**src/rtl/fetch_controller_if.sv**
```systemverilog
// Instruction memory port: request/ready for the address,
// rvalid/rdata for the returned word.
interface fetch_controller_if #(
    parameter int WIDTH = 32
);
    logic             imem_req;
    logic [WIDTH-1:0] imem_addr;
    logic             imem_ready;
    logic             imem_rvalid;
    logic [WIDTH-1:0] imem_rdata;

    modport master (
        output imem_req,
        output imem_addr,
        input  imem_ready,
        input  imem_rvalid,
        input  imem_rdata
    );

    modport slave (
        input  imem_req,
        input  imem_addr,
        output imem_ready,
        output imem_rvalid,
        output imem_rdata
    );
endinterface

```
**src/rtl/fetch_controller.sv**
```systemverilog
// IF stage sequencer: owns the PC, issues one fetch at a time,
// buffers the returned word and drives the IF/ID register controls.
module fetch_controller #(
    parameter int               WIDTH    = 32,
    parameter logic [WIDTH-1:0] RESET_PC = '0
) (
    input  logic             clk,
    input  logic             rst,
    input  logic             stall_id,
    input  logic             redirect_valid,
    input  logic [WIDTH-1:0] redirect_pc,
    fetch_controller_if.master mem,
    output logic [WIDTH-1:0] inst_if,
    output logic [WIDTH-1:0] pc_if,
    output logic [WIDTH-1:0] pc_plus_4_if,
    output logic             stall_if,
    output logic             flush_if
);
    typedef enum logic [1:0] {REQ, WAIT, DROP} state_t;

    localparam logic [WIDTH-1:0] FOUR  = WIDTH'(4);
    localparam logic [WIDTH-1:0] ALIGN = ~WIDTH'(3);

    state_t           state;
    state_t           state_n;
    logic [WIDTH-1:0] pc;
    logic [WIDTH-1:0] req_pc;
    logic             buf_valid;
    logic [WIDTH-1:0] buf_inst;
    logic [WIDTH-1:0] buf_pc;

    logic consume;
    logic req;
    logic fire;
    logic load;

    assign consume = buf_valid & ~stall_id & ~redirect_valid;
    assign req     = (state == REQ) & (~buf_valid | consume)
                   & ~redirect_valid;
    assign fire    = req & mem.imem_ready;
    // A response is only kept if no redirect lands in the same cycle.
    assign load    = (state == WAIT) & mem.imem_rvalid & ~redirect_valid;

    assign mem.imem_req  = req;
    assign mem.imem_addr = pc;

    assign inst_if      = buf_inst;
    assign pc_if        = buf_pc;
    assign pc_plus_4_if = buf_pc + FOUR;
    assign stall_if     = stall_id & ~redirect_valid;
    assign flush_if     = redirect_valid | (~buf_valid & ~stall_id);

    // FSM state register
    always_ff @(posedge clk) begin
        if (rst) state <= REQ;
        else     state <= state_n;
    end

    // Next-state: WAIT leaves on any rvalid; a redirect with no
    // response yet must still swallow the stale one in DROP.
    always_comb begin
        state_n = state;
        unique case (state)
            REQ:  if (fire) state_n = WAIT;
            WAIT: begin
                if (mem.imem_rvalid)     state_n = REQ;
                else if (redirect_valid) state_n = DROP;
            end
            DROP: if (mem.imem_rvalid) state_n = REQ;
            default: state_n = REQ;
        endcase
    end

    // PC, in-flight address and one-entry instruction buffer
    always_ff @(posedge clk) begin
        if (rst) begin
            pc        <= RESET_PC;
            req_pc    <= '0;
            buf_valid <= 1'b0;
            buf_inst  <= '0;
            buf_pc    <= '0;
        end else begin
            if (fire) begin
                req_pc <= pc;
                pc     <= pc + FOUR;
            end
            if (redirect_valid) begin
                pc <= redirect_pc & ALIGN;
            end
            if (redirect_valid) begin
                buf_valid <= 1'b0;
            end else if (load) begin
                buf_valid <= 1'b1;
                buf_inst  <= mem.imem_rdata;
                buf_pc    <= req_pc;
            end else if (consume) begin
                buf_valid <= 1'b0;
            end
        end
    end
endmodule
```
**src/flat_wrapper.sv**
```systemverilog
// flat-port wrapper written by rule: the top's interface ports become plain ports
module fetch_controller_flat 
#(
    parameter int               WIDTH    = 32,
    parameter logic [WIDTH-1:0] RESET_PC = '0
)
  (clk, rst, stall_id, redirect_valid, redirect_pc, inst_if, pc_if, pc_plus_4_if, stall_if, flush_if, mem_imem_req, mem_imem_addr, mem_imem_ready, mem_imem_rvalid, mem_imem_rdata);
  fetch_controller_if #(.WIDTH(WIDTH)) mem_i ();
  input  logic clk;
  input  logic rst;
  input  logic stall_id;
  input  logic redirect_valid;
  input  logic [WIDTH-1:0] redirect_pc;
  output logic [WIDTH-1:0] inst_if;
  output logic [WIDTH-1:0] pc_if;
  output logic [WIDTH-1:0] pc_plus_4_if;
  output logic stall_if;
  output logic flush_if;
  output wire logic [$bits(mem_i.imem_req)-1:0] mem_imem_req;
  output wire logic [$bits(mem_i.imem_addr)-1:0] mem_imem_addr;
  input wire logic [$bits(mem_i.imem_ready)-1:0] mem_imem_ready;
  input wire logic [$bits(mem_i.imem_rvalid)-1:0] mem_imem_rvalid;
  input wire logic [$bits(mem_i.imem_rdata)-1:0] mem_imem_rdata;
  assign mem_imem_req = mem_i.imem_req;
  assign mem_imem_addr = mem_i.imem_addr;
  assign mem_i.imem_ready = mem_imem_ready;
  assign mem_i.imem_rvalid = mem_imem_rvalid;
  assign mem_i.imem_rdata = mem_imem_rdata;
  fetch_controller #(.WIDTH(WIDTH), .RESET_PC(RESET_PC)) u_core (.clk(clk), .rst(rst), .stall_id(stall_id), .redirect_valid(redirect_valid), .redirect_pc(redirect_pc), .mem(mem_i), .inst_if(inst_if), .pc_if(pc_if), .pc_plus_4_if(pc_plus_4_if), .stall_if(stall_if), .flush_if(flush_if));
endmodule
```
**config.mk**
```make
export PLATFORM = ihp-sg13g2
export DESIGN_NAME = fetch_controller_flat
export DESIGN_NICKNAME = d
export VERILOG_FILES = /design/src/rtl/fetch_controller_if.sv /design/src/rtl/fetch_controller.sv /design/src/flat_wrapper.sv
export SDC_FILE = /design/constraint.sdc
export NUM_CORES = 1
export LEC_CHECK = 0
export BUFFER_PORTS_ARGS = -buffer_cell sg13g2_buf_2
export CAP_MARGIN = 20
export CORE_ASPECT_RATIO = 1.1
export CORE_MARGIN = 22
export CORE_UTILIZATION = 50
export DETAILED_ROUTE_END_ITERATION = 8
export PLACE_DENSITY = 0.84
export SLEW_MARGIN = 10
export SYNTH_ARGS = -nofsm -noshare
export SYNTH_HDL_FRONTEND = slang
export SYNTH_SLANG_ARGS = --single-unit
```
**constraint.sdc**
```tcl
create_clock -name clk -period 1.3 [get_ports clk]
set_input_delay 0 -clock clk [delete_from_list [all_inputs] [get_ports clk]]
set_output_delay 0 -clock clk [all_outputs]
set_load 0.005 [all_outputs]
```
After elaboration in Yosys (flattened, before gate mapping)

Cells that the tools add are included.

Add/sub/neg operators: 2
Equality and inequality tests: 5
Mux-type cells: 9
Bitwise operators: 14
Reduce and logical (&&, ||, !) cells: 6

Operator list:

| cell                  | number |
|---|---|
| $add 32x3->32 const B | 2 |
| $mux 32               | 2 |
| $and 1x1->1           | 9 |
| $mux 2                | 4 |
| $pmux 2 s3            | 1 |
| $reduce_bool 2->1     | 2 |
| $ne 3x3->1 const B    | 1 |
| $not 1->1             | 3 |
| $reduce_and 3->1      | 1 |
| $eq 2x1->1 const B    | 1 |
| $eq 2x2->1 const B    | 1 |
| $logic_not 2->1       | 1 |
| $mux 1                | 2 |
| $ne 2x1->1 const B    | 1 |
| $ne 2x2->1 const B    | 1 |
| $or 1x1->1            | 2 |
| $reduce_and 2->1      | 1 |
| $reduce_or 2->1       | 1 |

Flip-flop bits (word level): 131
Bits of input ports: 70
Output and inout bits: 131
Logic and storage cells: 43

Depth between registers and ports, before layout

Gate-level depths: netlist of run 1.

Word-level depth: 9
Gate-level depth with buffers: 8
Depth with buffers taken out: 5

Worst setup path before layout of run 1

Ideal clock, no wire load.

Path type: register to register
From: register u_core.pc[5] (netlist: u_core.mem.imem_addr[5])
To: register u_core.pc[19] (netlist: u_core.mem.imem_addr[19])
Library setup time: 0.124 ns
Data arrival time: 1.059 ns
Data required time: 1.176 ns
Path slack: 0.118 ns
Cell stages (with the launch flop): 9
Buffers on the path: 3
Period minus slack after synthesis: 1.182 ns
Cells stage by stage: dfrbpq_1 > buf_2 > nand3_1 > buf_2 > nor4_1 > buf_2 > nand3_1 > a221oi_1 > nor2_1

Word-level cells in the longest chain between the ends: 3

Ends and longest elaborated chain:

| item                     | line                   | text |
|---|---|---|
| start: declaration       | fetch_controller.sv:26 | `logic [WIDTH-1:0] pc;` |
| start signal: assignment | fetch_controller.sv:85 | `pc <= pc + FOUR;` |
| start signal: assignment | fetch_controller.sv:88 | `pc <= redirect_pc & ALIGN;` |
| $add 32x3->32            | fetch_controller.sv:85 |  |
| $mux 32                  | fetch_controller.sv:83 | `if (fire) begin` |
| $mux 32                  | fetch_controller.sv:87 | `if (redirect_valid) begin` |

No other way between the ends. The select of a mux whose other input is x is not followed.
A chain may end at the register's enable or synchronous reset.

Final worst setup path of run 1

From: register u_core.buf_pc[20] (netlist: u_core.pc_if[20])
To: output port pc_plus_4_if[31]

Word-level cells in the longest chain between the ends: 1

Ends and longest elaborated chain:

| item                     | line                   | text |
|---|---|---|
| start: declaration       | fetch_controller.sv:30 | `logic [WIDTH-1:0] buf_pc;` |
| start signal: assignment | fetch_controller.sv:95 | `buf_pc <= req_pc;` |
| $add 32x3->32            | fetch_controller.sv:49 | `assign pc_plus_4_if = buf_pc + FOUR;` |
| end: declaration         | flat_wrapper.sv:16     | `output logic [WIDTH-1:0] pc_plus_4_if;` |

No other way between the ends.

==> results of run 1 <==
[worst max-delay path, cell delays in order (launching register included)]
cell and delay, ps:
dfrbpq_1 220, and4_1 170, and3_1 160, and4_2 210, nand4_1 170, xnor2_1 130, buf_2 100
[through the flow]
| stage | instances | setup TNS [ps] | util | power, mW |
|---|---|---|---|---|
| finish | 1293 | -2840 | 0.770 | 11.1 |
| global route | 1293 | -5310 | 0.770 | 11.4 |
| CTS | 1274 | -3130 | 0.759 | 11.1 |
| detailed placement | 1151 | 0 | 0.643 | 5.89 |
| global placement | 1151 | 0 | 0.643 | 5.87 |
| floorplan | 900 | 0 | - | 5.64 |
[cell families (layout without fill, tap and decap cells)]
group           after synthesis  in the layout  synth area share
flops                       125            125             0.517
simple gates                349            349             0.242
compound gates              173            173             0.137
other cells                   2            131           0.00123
mux                           2              2           0.00306
xor+xnor                     33             33            0.0404
buf+inv                      87            480            0.0587
[placed cells by master (no fill, tap or decap), types with 19 or more instances in the layout]
master and count:
buf_2 208, a21oi_1 125, inv_1 19, buf_8 37
a22oi_1 20, buf_1 126, xnor2_1 23, nand3_1 29
o21ai_1 22, nand2_1 203, tiehi 125, dlygate4sd3_1 67
nor2_1 27, dfrbpq_1 124
[registers in the layout, summed over array words and instances (netlist names)]
register	cells
u_core.inst_if	32
u_core.mem.imem_addr	30
u_core.pc_if	30
u_core.req_pc	30
u_core.state	2
u_core.buf_valid	1
[timing repair]
action,4_1_cts,5_1_grt
pin swaps,11,18
setup buffers,4,19
setup endpoints to repair,21,77
hold buffers,67,0
resized for setup,11,21
endpoints found under the hold margin,67,0
[layout make-up]
cell class,instances,area [sq um]
Multi-Input combinational cell,557,5130
Fill cell,974,5340
Tie cell,131,951
Clock buffer,49,1500
Sequential cell,125,6130
Clock inverter,3,16.3
Inverter,16,87.1
Timing Repair Buffer,412,4090
[synthesized netlist by cell type, types with 10 or more instances]
library cell,n,area share
nor4_1,13,0.012
nor3_1,13,0.010
xor2_1,10,0.012
nor2_1,31,0.019
a21oi_1,125,0.096
nand3_1,29,0.022
nand2_1,210,0.13
and2_1,11,0.0084
inv_1,16,0.0074
nand4_1,13,0.012
xnor2_1,23,0.028
buf_1,58,0.036
o21ai_1,22,0.017
dfrbpq_1,125,0.52
a22oi_1,20,0.018
[per-layer routing]
| metal | vias to the layer above | wire length (um) | global-route usage |
|---|---|---|---|
| Metal2 | 3341 | 17700 | 0.292 |
| Metal1 | 3626 | - | - |
| Metal3 | 351 | 13300 | 0.158 |
| Metal4 | 2 | 2090 | 0.00469 |
| Metal5 | - | 24 | 0 |
[final timing paths]
| kind | start | to | depth (start not counted) |
|---|---|---|---|
| setup / recovery | u_core.pc_if[20]$_SDFFE_PP0P_ | pc_plus_4_if[31] | 6 |
| hold / removal | mem_imem_rvalid | u_core.state[1]$_SDFFE_PP0P_ | 3 |
| setup reg to reg | u_core.mem.imem_addr[6]$_SDFFE_PP0P_ | u_core.mem.imem_addr[29]$_SDFFE_PP0P_ | 7 |
| hold reg to reg | u_core.req_pc[17]$_SDFFE_PP0P_ | u_core.pc_if[17]$_SDFFE_PP0P_ | 2 |
[power by group]
part	total (mW)	switching [mW]	internal, mW
Clock	5.11	1.46	3.65
Combinational	0.655	0.346	0.309
Sequential	5.37	0.0436	5.32
==> flow_summary.json, run 1 <==
{
  "status": "finished, violations left",
  "violations": "max-fanout violations, negative setup slack",
  "grt.overflow.total": 0,
  "slew-limit-headroom": 0.919,
  "grt_pass1_vias": 7054,
  "worst_clock_skew_ps": 12.7,
  "syn_area_per_cell_sq_um": 15.4,
  "criticalPathCategory": "flip-flop to primary output",
  "start_kind": "flip-flop",
  "ir_drop_uv": 15900,
  "cts_made_buffers": 49,
  "ys.flop_type": "dfrbpq_1",
  "ys_ff_latch": 125,
  "finalHoldViolations": 0,
  "ios": 201,
  "antenna_found_initial": 0,
  "die_x_um": 191,
  "clock_latency_ps": 370,
  "clock-sinks": 125,
  "cap_violations": 0,
  "grt_util_all_layers": 0.110,
  "grt_max_degree": 17,
  "vias": 7320,
  "dp_slack_ps": 43.1,
  "clockBufferDepth": 3,
  "taps": 0,
  "worstPathMaxFanout": 5,
  "routed_wl_um": 33100,
  "crit_required_ps": 1300,
  "drtIter0Drc": 440,
  "wl_per_cell_um": 25.6,
  "ant_nets": 0,
  "diodes": 0,
  "drive_gt1_frac": 0.227,
  "cts_root_buffer": "buf_8",
  "drc_errors": 0,
  "final-setup-viol-count": 19,
  "drv_fanout": 1,
  "coreArea_sq_um": 23200,
  "fin_nets": 1362,
  "setup_slack_ps": -229,
  "worst_slew_pin_slew_ps": 204,
  "syn_inst": 771,
  "ys_seq_area_frac": 0.517,
  "slew_viol_final": 0,
  "fmax_mhz": 654,
  "endpoint_kind": "primary output",
  "cts_tree": "built",
  "clk_pin_slew_ps": 20,
  "dr.pass1.iters": 5,
  "place_congestion": 0.601,
  "place_area_sq_um": 15000,
  "cellLeakagePower_nw": 478,
  "ys_warn_count": 1,
  "htree_levels": 5,
  "row_count": 42,
  "syn_to_final_growth_pct": 51.2,
  "initial_utilization": 0.510,
  "p_per_area_nw_per_um2": 622,
  "dieArea_sq_um": 39200,
  "period_needed_ps": 1530,
  "vias_per_cell": 5.66,
  "arrival_ps": 1530,
  "reg2reg_slack_ps": 0,
  "synth_cell_types": 30,
  "hp-class": "input pin to flip-flop",
  "grt_pass1_wl_um": 48900,
  "whs_ps": 148,
  "hpwl_um": 22600,
  "synthesis.area_sq_um": 11800,
  "rsz0062_at_grt": "yes",
  "final_area_sq_um": 17900,
  "dieHeight_um": 205,
  "period_share": 1.18,
  "portBuffers": 192
}
Power figures use the tool's default switching activity.
==> inputs of run 2 (changes only) <==
--- a/config.mk
+++ b/config.mk
@@ -5,13 +5,14 @@
 export SDC_FILE = /design/constraint.sdc
 export NUM_CORES = 1
 export LEC_CHECK = 0
+export ABC_AREA = 1
 export BUFFER_PORTS_ARGS = -buffer_cell sg13g2_buf_2
 export CAP_MARGIN = 20
 export CORE_ASPECT_RATIO = 1.1
 export CORE_MARGIN = 22
 export CORE_UTILIZATION = 50
 export DETAILED_ROUTE_END_ITERATION = 8
-export PLACE_DENSITY = 0.84
+export PLACE_DENSITY = 0.85
 export SLEW_MARGIN = 10
 export SYNTH_ARGS = -nofsm -noshare
 export SYNTH_HDL_FRONTEND = slang
==> constraint.sdc (replaced) <==
create_clock -name clk -period 1.3 [get_ports clk]
set_input_delay 0 -clock clk [delete_from_list [all_inputs] [get_ports clk]]
set_output_delay 0 -clock clk [all_outputs]
set_load 0.1 [all_outputs]
==> flow_summary.json, run 2 <==
{
  "clk_pin_slew_ps": 30,
  "die_x_um": 186,
  "row_count": 41,
  "setup_slack_ps": -1650,
  "synth_top_area_share": 0.554,
  "vias": 7777,
  "reg2reg_slack_ps": -930,
  "crit_cells": 22,
  "ir_drop_uv": 10200,
  "criticalPathCategory": "flip-flop to primary output",
  "synth_area_leaders": "dfrbpq_1 (55%), a21oi_1 (10%), o21ai_1 (7.7%)",
  "grt_pass1_vias": 7914,
  "cts_root_buffer": "buf_8",
  "place_congestion": 0.578,
  "ys_ff_latch": 125,
  "cp_slowest_cell": "xnor2_1",
  "ys_seq_area_frac": 0.554,
  "coreArea_sq_um": 21900,
  "fin_nets": 1369,
  "yosys-top-cells-count": "a21oi_1 (125), dfrbpq_1 (125), inv_1 (111), o21ai_1 (94), buf_1 (50)",
  "crit_required_ps": 1300,
  "final_cell_mix": "buf_2 (199), buf_1 (164), tiehi (125), a21oi_1 (123), dfrbpq_1 (113)",
  "synth_area_leader_cell": "dfrbpq_1",
  "grt_pass1_wl_um": 61300,
  "ys.flop_type": "dfrbpq_1",
  "ant_nets": 0,
  "reg2regPathDepth": 14,
  "hpwl_um": 21800,
  "largest_register_ffs": 32,
  "dr.pass1.iters": 5,
  "diodes": 0,
  "hp-class": "input pin to flip-flop",
  "fmax_mhz": 339,
  "clockBufferDepth": 3,
  "endpoint": "pc_plus_4_if[31]",
  "crit_family": "simple AND/OR/NAND/NOR gates",
  "dp_slack_ps": -1000,
  "synthesis.area_sq_um": 11100,
  "period_needed_ps": 2950,
  "syn_to_final_growth_pct": 69.6,
  "final-setup-viol-count": 45,
  "ys_warn_count": 1,
  "slowest_delay_ps": 220,
  "rsz0062_at_grt": "yes",
  "cp_num_buf_inv": 4,
  "period_share": 2.27,
  "cellLeakagePower_nw": 426,
  "syn_area_per_cell_sq_um": 15.8,
  "grt_util_all_layers": 0.151,
  "layout_commonest_cell": "buf_2",
  "hp-start": "mem_imem_rdata[21]",
  "final_area_sq_um": 18800,
  "portBuffers": 192,
  "synth_cell_types": 27,
  "cts_made_buffers": 49,
  "drv_fanout": 1,
  "slew_viol_final": 0,
  "violations": "max-fanout violations, negative setup slack",
  "cap_violations": 0,
  "routed_wl_um": 40200,
  "wl_per_cell_um": 30.8,
  "status": "finished, violations left",
  "antenna_found_initial": 0,
  "ios": 201,
  "htree_levels": 5,
  "worstReg2RegStart": "u_core.mem.imem_addr[2]$_SDFFE_PP0P_",
  "dieArea_sq_um": 37200,
  "whs_ps": 221,
  "worst_clock_skew_ps": 12.5,
  "endpoint_kind": "primary output",
  "crit_path_cell_trace": "nand2_2 > nor2_2 > nand2_2 > nor2_2 > nand2_2 > nor2_2 > nand2_2 > nor2_2 > nand2_2 > nor2_2 > buf_1 > nand4_1 > buf_2 > nor3_2 > nand4_1 > buf_2 > nor3_2 > nand4_1 > nor3_2 > nand3_1 > xnor2_1 > buf_16",
  "worstPathMaxFanout": 2,
  "syn_inst": 700,
  "slew-limit-headroom": 0.900,
  "startpoint": "u_core.pc_if[3]$_SDFFE_PP0P_",
  "clock-sinks": 125,
  "regToRegEndpoint": "u_core.mem.imem_addr[30]$_SDFFE_PP0P_",
  "p_per_area_nw_per_um2": 648,
  "grt.overflow.total": 0,
  "place_area_sq_um": 15300,
  "worst_slew_pin_slew_ps": 251,
  "drc_errors": 0,
  "grt_max_degree": 17,
  "drtIter0Drc": 832,
  "vias_per_cell": 5.97,
  "cts_tree": "built",
  "dieHeight_um": 200,
  "start_kind": "flip-flop",
  "clock_latency_ps": 370,
  "taps": 0,
  "arrival_ps": 2950,
  "drive_gt1_frac": 0.281,
  "initial_utilization": 0.504,
  "finalHoldViolations": 0
}
run 2: cell count changes in the layout (fill, tap and decap cells not counted), moves of 13 or more:
cell / delta
nand2_1: -175
inv_1: +83
o21ai_1: +72
buf_1: +38
nor2_1: -20
buf_16: +19
nor2_2: +14
nand2_2: +13
run 2: layout make-up:
class / instances / area [sq um]
flip-flops and latches: 125 / 6150
repair buffers: 470 / 5410
multi-input cells: 410 / 4060
fillers: 612 / 3190
clock buffers: 52 / 1530
tie cells: 131 / 951
inverters: 112 / 651
clock inverters: 3 / 16.3
run 2: repair_timing:
action / 4_1_cts / 5_1_grt
setup buffers: 167 / 67
pin swaps: 19 / 36
resized for setup: 38 / 56
hold buffers: 68 / 0
hold endpoints to repair: 72 / 0
setup endpoints to repair: 41 / 77
run 2: power breakdown:
part / total, mW / switching [mW] / internal, mW
Sequential: 5.50 / 0.0803 / 5.42
Clock: 5.30 / 1.62 / 3.68
Combinational: 1.35 / 0.923 / 0.430
Total: 12.2 / 2.63 / 9.53
run 2: layer usage:
metal / GRT usage / wire [um]
Metal2: 0.410 / 21000
Metal3: 0.192 / 15000
Metal4: 0.0278 / 4040
Metal5: 0.00182 / 182
run 2: worst min-delay path, stage by stage:
cell and delay [ps]:
dlygate4sd3_1 360, buf_2 80, o21ai_1 90, a21oi_1 30
run 2: per-stage QoR:
step | power (mW) | cells | TNS (ps) | util
finish | 12.2 | 1303 | -35780 | 0.854
global route | 12.4 | 1303 | -42580 | 0.854
floorplan | 6.29 | 829 | -33040 | -
CTS | 11.9 | 1403 | -36530 | 0.878
global placement | 6.63 | 1125 | -15290 | 0.699
detailed placement | 6.65 | 1125 | -17420 | 0.699
run 2: cell families after synthesis:
family / after synthesis / share of synthesized area
compound gates: 250 / 0.211
xor+xnor: 30 / 0.0394
buf+inv: 163 / 0.0894
flops: 125 / 0.554
other cells: 2 / 0.00131
simple gates: 130 / 0.105
run 2: worst min-delay path by stage:
stage / end / slack, ps / depth (start not counted)
after CTS: u_core.inst_if[31]$_SDFFE_PP0P_ / 190 / 4
after global routing: u_core.inst_if[21]$_SDFFE_PP0P_ / 190 / 4
final: u_core.inst_if[21]$_SDFFE_PP0P_ / 220 / 4
after detailed placement: u_core.state[1]$_SDFFE_PP0P_ / 200 / 4
after global placement: u_core.state[1]$_SDFFE_PP0P_ / 190 / 4
after floorplan: u_core.state[1]$_SDFFE_PP0P_ / 110 / 3
==> inputs of run 3 (changes only) <==
--- a/config.mk
+++ b/config.mk
@@ -9,10 +9,11 @@
 export BUFFER_PORTS_ARGS = -buffer_cell sg13g2_buf_2
 export CAP_MARGIN = 20
 export CORE_ASPECT_RATIO = 1.1
-export CORE_MARGIN = 22
+export CORE_MARGIN = 20
 export CORE_UTILIZATION = 50
 export DETAILED_ROUTE_END_ITERATION = 8
 export PLACE_DENSITY = 0.85
+export RECOVER_POWER = 25
 export SLEW_MARGIN = 10
 export SYNTH_ARGS = -nofsm -noshare
 export SYNTH_HDL_FRONTEND = slang
==> constraint.sdc (replaced) <==
create_clock -name clk -period 3.73 [get_ports clk]
set_input_delay 0 -clock clk [delete_from_list [all_inputs] [get_ports clk]]
set_output_delay 0 -clock clk [all_outputs]
set_load 0.1 [all_outputs]
==> flow_summary.json, run 3 (synthesis gave the netlist of run 2 again) <==
{
  "status": "finished, violations left",
  "violations": "max-fanout violations",
  "clk_pin_slew_ps": 20,
  "arrival_ps": 3090,
  "diodes": 0,
  "ant_nets": 0,
  "reg2regPathDepth": 15,
  "start_kind": "flip-flop",
  "slowest_delay_ps": 250,
  "post-cts-setup-buffers": 0,
  "slew_viol_final": 0,
  "place_congestion": 0.580,
  "regToRegEndpoint": "u_core.mem.imem_addr[31]$_SDFFE_PP0P_",
  "fin_nets": 1219,
  "coreArea_sq_um": 21400,
  "crit_path_cell_trace": "nand2_1 > nor2_2 > nand2_2 > nor2_2 > nand2_1 > nor2_1 > nand2_1 > nor2_2 > nand2_2 > nor2_2 > nand4_1 > nor3_2 > nand4_1 > nor3_2 > nand4_1 > nor3_2 > nand3_1 > xnor2_1 > buf_2",
  "dieHeight_um": 196,
  "hp-start": "redirect_valid",
  "period_needed_ps": 3090,
  "whs_ps": 12.2,
  "cts_root_buffer": "buf_8",
  "wl_metal2_um": 15200,
  "drtIter0Drc": 368,
  "drive_gt1_frac": 0.172,
  "cellLeakagePower_nw": 461,
  "vias": 6133,
  "crit_required_ps": 3730,
  "clockBufferDepth": 3,
  "routed_wl_um": 27500,
  "ir_drop_uv": 3180,
  "grt.overflow.total": 0,
  "worstPathMaxFanout": 4,
  "syn_to_final_growth_pct": 47.5,
  "p_per_area_nw_per_um2": 250,
  "vias_per_cell": 5.33,
  "finalPower_mw": 4.09,
  "clock_latency_ps": 360,
  "largest_register_ffs": 32,
  "wl_metal4_um": 655,
  "endpoint_kind": "primary output",
  "ios": 201,
  "cap_violations": 0,
  "hpwl_um": 19800,
  "cts_tree": "built",
  "grt_util_all_layers": 0.103,
  "worst_clock_skew_ps": 7.77,
  "endpoint": "pc_plus_4_if[31]",
  "cts_made_buffers": 49,
  "criticalPathCategory": "flip-flop to primary output",
  "fin_setup_tns_ps": 0,
  "die_x_um": 182,
  "row_count": 40,
  "slew-limit-headroom": 0.817,
  "initial_utilization": 0.516,
  "final_cell_mix": "buf_2 (131), a21oi_1 (125), dfrbpq_1 (125), tiehi (125), buf_1 (121)",
  "grt_pass1_wl_um": 42300,
  "worst_slew_pin_slew_ps": 460,
  "layout_commonest_cell": "buf_2",
  "fmax_mhz": 323,
  "period_share": 0.830,
  "grt_pass1_vias": 6183,
  "drc_errors": 0,
  "rsz0062_at_grt": "no",
  "finalHoldViolations": 0,
  "hp-class": "input pin to flip-flop",
  "grt_max_degree": 17,
  "clock-sinks": 125,
  "taps": 0,
  "wl_metal3_um": 11600,
  "startpoint": "u_core.pc_if[2]$_SDFFE_PP0P_",
  "worstReg2RegStart": "u_core.mem.imem_addr[3]$_SDFFE_PP0P_",
  "htree_levels": 5,
  "portBuffers": 192,
  "dr.pass1.iters": 4,
  "reg2reg_slack_ps": 670,
  "wl_per_cell_um": 23.9,
  "path_common_cell": "nor2_2",
  "final-setup-viol-count": 0,
  "dieArea_sq_um": 35600,
  "antenna_found_initial": 0,
  "cp_slowest_cell": "nand4_1",
  "drv_fanout": 1
}
[run 3: what timing repair did]
action                                 CTS  global route
endpoints found under the hold margin   66             0
setup endpoints to repair                0             0
gates resized for setup                  0             0
hold buffers                            68             0
[run 3: worst min path at each step]
stage,endpoint,depth (start not counted),slack [ps]
final,u_core.mem.imem_addr[30]$_SDFFE_PP0P_,3,10
after global routing,u_core.mem.imem_addr[30]$_SDFFE_PP0P_,3,10
after CTS,u_core.mem.imem_addr[30]$_SDFFE_PP0P_,3,3
after detailed placement,u_core.state[1]$_SDFFE_PP0P_,4,190
after global placement,u_core.state[1]$_SDFFE_PP0P_,4,190
after floorplan,u_core.state[1]$_SDFFE_PP0P_,3,110
[run 3: cell type report]
class | instances | area (sq um)
sequential | 125 | 6120
fill | 873 | 5100
multi-input combinational | 410 | 3930
clock buffer | 49 | 1500
inverter | 112 | 611
timing repair buffer | 320 | 3180
clock inverter | 3 | 16.3
tie | 131 | 951
[run 3: metrics by stage]
step,std cells,area (sq um),util,worst slack [ps]
final,1150,16300,0.762,635
after global routing,1150,16300,0.762,169
after CTS,1150,16400,0.767,544
after detailed placement,1030,13800,0.644,951
after global placement,1030,13800,0.644,1040
after floorplan,829,12000,-,543
[run 3: critical path: cells and delay by family (launching register included)]
| family | cells | cell delay (ps) |
|---|---|---|
| xor gates and xnor gates | 1 | 90 |
| buffers and inverters | 1 | 240 |
| DFF | 1 | 210 |
| and+or+nand+nor | 17 | 2200 |
[run 3: routing by layer]
metal	track usage	up-vias	part of all wire
Metal1	-	3200	-
Metal2	0.268	2807	0.55
Metal3	0.155	122	0.42
Metal4	0.00213	4	0.024
Metal5	0	-	0.00040
[run 3: power by group]
group	switching [mW]	internal [mW]
combinational	0.287	0.115
sequential	0.0291	1.89
clock	0.496	1.27
